## config.mk

```make
export PLATFORM = ihp-sg13g2
export DESIGN_NAME = mips_cpu_pc_sequencer
export DESIGN_NICKNAME = d
export VERILOG_FILES = /design/src/rtl/mips_cpu_pkg.sv /design/src/rtl/mips_cpu_branch_target.sv /design/src/rtl/mips_cpu_pc_sequencer.sv
export SDC_FILE = /design/constraint.sdc
export NUM_CORES = 1
export LEC_CHECK = 0
export BUFFER_PORTS_ARGS = -buffer_cell sg13g2_buf_2
export CORE_AREA = 20 20 194 197
export CTS_BUF_LIST = sg13g2_buf_4 sg13g2_buf_8
export CTS_CLUSTER_DIAMETER = 60
export DETAILED_ROUTE_END_ITERATION = 8
export DIE_AREA = 0 0 214 217
export GPL_ROUTABILITY_DRIVEN = 0
export PLACE_DENSITY = 0.7
export SKIP_CTS_REPAIR_TIMING = 1
export SKIP_LAST_GASP = 1
export SLEW_MARGIN = 20
export SYNTH_ARGS = -nofsm -noshare
export SYNTH_HDL_FRONTEND = slang
export SYNTH_HIERARCHICAL = 1
export SYNTH_SLANG_ARGS = --single-unit
```

## constraint.sdc

```tcl
create_clock -name clk -period 3.3 [get_ports clk]
set_clock_uncertainty 0.05 [all_clocks]
set_input_delay 0.165 -clock clk [delete_from_list [all_inputs] [get_ports clk]]
set_output_delay 0.165 -clock clk [all_outputs]
set_load 0.02 [all_outputs]
```

## src/rtl/mips_cpu_pkg.sv

```systemverilog
// Shared definitions for the MIPS core's PC sequencing logic.
//   RESET_VECTOR_DEFAULT : boot address loaded on reset
//   HALT_ADDR_DEFAULT    : control-transfer target that stops the core
//   WORD_BYTES           : instruction size in bytes (sequential PC step)
//   pc_state_t           : sequencer state encoding
package mips_cpu_pkg;

  localparam logic [31:0] RESET_VECTOR_DEFAULT = 32'hBFC0_0000;
  localparam logic [31:0] HALT_ADDR_DEFAULT    = 32'h0000_0000;
  localparam logic [31:0] WORD_BYTES           = 32'd4;

  typedef enum logic [1:0] {
    RUN    = 2'd0,
    DELAY  = 2'd1,
    HALTED = 2'd2
  } pc_state_t;

endpackage

```

## src/rtl/mips_cpu_branch_target.sv

```systemverilog
// Combinational control-transfer target select for the PC sequencer.
// Ports:
//   pc_i           current instruction address
//   imm_i          branch word offset (instruction[15:0])
//   instr_index_i  J/JAL index (instruction[25:0])
//   rs_data_i      register rs value (JR/JALR target)
//   branch_i       conditional branch present
//   cond_true_i    ALU branch condition
//   jump_i         J/JAL present
//   jump_reg_i     JR/JALR present
//   target_o       selected target address
//   taken_o        control transfer will occur after the delay slot
module mips_cpu_branch_target
  import mips_cpu_pkg::*;
(
  input  logic [31:0] pc_i,
  input  logic [15:0] imm_i,
  input  logic [25:0] instr_index_i,
  input  logic [31:0] rs_data_i,
  input  logic        branch_i,
  input  logic        cond_true_i,
  input  logic        jump_i,
  input  logic        jump_reg_i,
  output logic [31:0] target_o,
  output logic        taken_o
);

  logic [31:0] pc_plus4;
  logic [31:0] br_offset;
  logic [31:0] br_target;
  logic [31:0] j_target;

  assign pc_plus4  = pc_i + WORD_BYTES;
  // Word offset sign-extended and scaled to bytes.
  assign br_offset = {{14{imm_i[15]}}, imm_i, 2'b00};
  assign br_target = pc_plus4 + br_offset;
  // J-type target lives in the 256 MB region of the delay-slot instruction.
  assign j_target  = {pc_plus4[31:28], instr_index_i, 2'b00};

  always_comb begin
    target_o = br_target;
    taken_o  = 1'b0;
    if (jump_reg_i) begin
      target_o = rs_data_i;
      taken_o  = 1'b1;
    end else if (jump_i) begin
      target_o = j_target;
      taken_o  = 1'b1;
    end else if (branch_i && cond_true_i) begin
      target_o = br_target;
      taken_o  = 1'b1;
    end
  end

endmodule

```

## src/rtl/mips_cpu_pc_sequencer.sv

```systemverilog
// Program-counter sequencer with a one-instruction branch delay slot.
// Owns the PC, the pending redirect target and the halt flag.
//
//   state  | meaning
//   -------+-----------------------------------------------------------
//   RUN    | sequential fetch; a taken transfer latches its target
//   DELAY  | executing the delay-slot instruction; target pending
//   HALTED | control reached HALT_ADDR; frozen until reset
//
// Ports:
//   clk, reset        clock; synchronous active-high reset
//   stall             hold all state this cycle
//   branch, cond_true conditional branch and its ALU condition
//   jump, jump_reg    J/JAL and JR/JALR strobes
//   instr_index, imm  instruction fields for jump/branch targets
//   rs_data           JR/JALR target
//   pc                address of the executing instruction
//   link_addr         pc+8 return address
//   delay_slot        current instruction is a delay-slot instruction
//   active            1 = running, 0 = halted
module mips_cpu_pc_sequencer
  import mips_cpu_pkg::*;
#(
  parameter logic [31:0] RESET_VECTOR = RESET_VECTOR_DEFAULT,
  parameter logic [31:0] HALT_ADDR    = HALT_ADDR_DEFAULT
) (
  input  logic        clk,
  input  logic        reset,
  input  logic        stall,
  input  logic        branch,
  input  logic        cond_true,
  input  logic        jump,
  input  logic        jump_reg,
  input  logic [25:0] instr_index,
  input  logic [15:0] imm,
  input  logic [31:0] rs_data,
  output logic [31:0] pc,
  output logic [31:0] link_addr,
  output logic        delay_slot,
  output logic        active
);

  pc_state_t   state_q;
  logic [31:0] pc_q;
  logic [31:0] target_q;
  logic        delay_slot_q;
  logic        active_q;

  logic [31:0] pc_plus4;
  logic [31:0] target;
  logic        taken;

  assign pc_plus4 = pc_q + WORD_BYTES;

  mips_cpu_branch_target u_branch_target (
    .pc_i          (pc_q),
    .imm_i         (imm),
    .instr_index_i (instr_index),
    .rs_data_i     (rs_data),
    .branch_i      (branch),
    .cond_true_i   (cond_true),
    .jump_i        (jump),
    .jump_reg_i    (jump_reg),
    .target_o      (target),
    .taken_o       (taken)
  );

  always_ff @(posedge clk) begin
    if (reset) begin
      state_q      <= RUN;
      pc_q         <= RESET_VECTOR;
      target_q     <= '0;
      delay_slot_q <= 1'b0;
      active_q     <= 1'b1;
    end else if (!stall) begin
      case (state_q)
        RUN: begin
          pc_q <= pc_plus4;
          if (taken) begin
            target_q     <= target;
            state_q      <= DELAY;
            delay_slot_q <= 1'b1;
          end
        end
        DELAY: begin
          // Transfer requests seen during the delay slot are ignored.
          pc_q         <= target_q;
          delay_slot_q <= 1'b0;
          if (target_q == HALT_ADDR) begin
            state_q  <= HALTED;
            active_q <= 1'b0;
          end else begin
            state_q <= RUN;
          end
        end
        HALTED: begin
          pc_q <= HALT_ADDR;
        end
        default: begin
          state_q      <= RUN;
          delay_slot_q <= 1'b0;
        end
      endcase
    end
  end

  assign pc         = pc_q;
  assign link_addr  = pc_q + 32'd8;
  assign delay_slot = delay_slot_q;
  assign active     = active_q;

endmodule
```

==> flow_summary.json <==
{
  "power_w": 0.00227,
  "max_cap_viol_count": 0,
  "synth.yosys.warnings": 4,
  "setup_violations": 0,
  "grt_pass1_vias": 8963,
  "cp.required_ps": 3350,
  "numCtsBuffers": 17,
  "syn-cell-area_mm2": 0.0148,
  "grt_start_max_net_pins": 17,
  "fp.dieArea_mm2": 0.0464,
  "overflow": 0,
  "rsz0062_at_grt": "no",
  "tightestPinTransition_ps": 561,
  "finalSetupTns_ps": 0,
  "finish.utilization_pct": 54.6,
  "area_delta_synth_final_pct": 11.5,
  "cts_tree": "done",
  "remaining_drc_errors": 0,
  "ys_ff_latch": 67,
  "antenna_found_initial": 0,
  "antenna_left": 0,
  "hold-worst-slack_ps": 91.2,
  "vdd_drop_max_mv": 7.96,
  "wl_metal4_mm": 2.82,
  "metal3_length_mm": 19.0,
  "grt_pass1_wl_mm": 59.8,
  "diodes": 0,
  "portBuffers": 146,
  "place_area_mm2": 0.0160,
  "fin_crit_ps": 3080,
  "power_density_mw_per_mm2": 138,
  "routed_wirelength_mm": 39.8,
  "seq_area_mm2": 0.00328,
  "ioPinCount": 147,
  "clockBufferDepth": 2,
  "yosysTopAreaCell": "dfrbpq_1",
  "hold_class": "in -> reg",
  "drv_fanout": 1,
  "critPathArrivalTime_ps": 3130,
  "cpMostUsedCell": "a221oi_1",
  "crit_type": "reg -> reg",
  "clkSinkCount": 67,
  "synth_cells": 1216,
  "violations": "max-fanout violations",
  "path_clk_slew_ps": 30,
  "root_buffer": "buf_8",
  "cp_max_fo": 7,
  "wl_per_cell_um": 27.4,
  "yosys.area.top_type_share_pct": 22.2,
  "max_freq_mhz": 325,
  "track_usage_pct": 11.0,
  "drive_gt1_share_pct": 12.6,
  "nets": 1525,
  "synth.area.top_cells": "dfrbpq_1 (22%), nand2_1 (7.4%), xnor2_1 (7.2%)",
  "path_cells": "buf_1 -> a21oi_2 -> a221oi_1 -> a22oi_1 -> or4_1 -> a221oi_1 -> a221oi_1 -> a221oi_1 -> buf_2 -> and3_1 -> a21oi_1 -> a22oi_1 -> mux2_1 -> nor2_2 -> nand2_1 -> a21oi_1",
  "fin_area_mm2": 0.0165,
  "drtIter0Drc": 710,
  "critPathBufInv": 2,
  "crit_family": "compound AO/OA/AOI/OAI gates",
  "start_util_pct": 49.0,
  "post-dp-hpwl_mm": 32.8,
  "wl_metal2_mm": 17.9,
  "viasPerCell": 6.46,
  "synth_common_cells": "nand2_1 (151), a21oi_1 (114), o21ai_1 (108)",
  "die_w_um": 214,
  "dieHeight_um": 217,
  "tapCellCount": 0,
  "cts_htree_levels": 4,
  "avgSynthCellArea_um2": 12.2,
  "finalCritPeriodShare_pct": 93.3,
  "design.core.area_mm2": 0.0302,
  "synth_cell_type_count": 38,
  "vias": 9402,
  "multi_input_area_mm2": 0.00970,
  "status": "finished, violations left",
  "startpoint_type": "register",
  "synth_flop_cell": "dfrbpq_1",
  "endpoint_kind": "register",
  "finalMaxSlewViolations": 0,
  "finalHoldViolCount": 0,
  "fillers": 1810,
  "seq_area_frac_synth_pct": 22.2,
  "clkLatencyLatePin_ps": 230,
  "yosysMostFrequentCell": "nand2_1",
  "slowest_delay_ps": 310,
  "highest_layer": "Metal5",
  "drt_first_pass_iters": 5,
  "p_leak_nw": 921,
  "slew_headroom_pct": 77.6,
  "cp_slowest_cell": "a221oi_1",
  "num_rows": 46
}
[cells in the final DEF, fill, tap and decap left out, types with 36 or more instances in the layout]
master      n
inv_1      63
nor3_1     42
nand2_1   151
and2_1     37
tiehi      67
xnor2_1    73
nand3_1    45
dfrbpq_1   67
a221oi_1   36
buf_1     129
nor2_1     88
a21oi_1   114
o21ai_1   108
buf_2     150
[power breakdown]
group          internal, W  total (W)  switching [W]
logic             0.000173   0.000461       0.000288
clock network     0.000386   0.000641       0.000254
registers          0.00114    0.00117      0.0000330
total              0.00169    0.00227       0.000575
[sequential cells by signal, summed over array words and instances (netlist names)]
name / flops
state_q: 1
active: 1
pc: 32
delay_slot: 1
target_q: 32
[cell families after synthesis]
family                    count (synthesis)  synth area share [%]
AOI/OAI and AO/OA                       314                  21.6
xor gates and xnor gates                 90                  8.83
buffers and inverters                   186                  12.2
DFF                                      67                  22.2
muxes                                    23                  2.83
other                                     1                0.0490
and+or+nand+nor                         535                  32.3
[routing by layer]
layer / vias up / global-route usage (%)
Metal5: - / 0
Metal4: 10 / 0.620
Metal3: 459 / 19.1
Metal2: 4261 / 25.1
Metal1: 4672 / -
[path summary, 6_finish.rpt]
path | from | end | slack [ps] | cells after the start
max | pc[3] | target_q[26] | 220 | 16
min | reset | pc[17] | 90 | 2
max reg2reg | pc[3] | target_q[26] | 220 | 16
min reg2reg | active | active | 260 | 1
[per-stage QoR]
stage	instances	setup slack (ps)
after floorplan	1282	732
after global placement	1422	339
after detailed placement	1422	240
after CTS	1452	212
after global routing	1455	19.0
final	1455	222
[area by class of cell]
cell class                      count  area share (%)
Tie cell                           67            2.95
Sequential cell                    67            19.9
Clock inverter                     13           0.429
Inverter                           50            1.65
Clock buffer                       17            2.43
Multi-Input combinational cell    962            58.8
Timing Repair Buffer              279            13.9
Note: power is estimated with default switching activity, not from simulation.
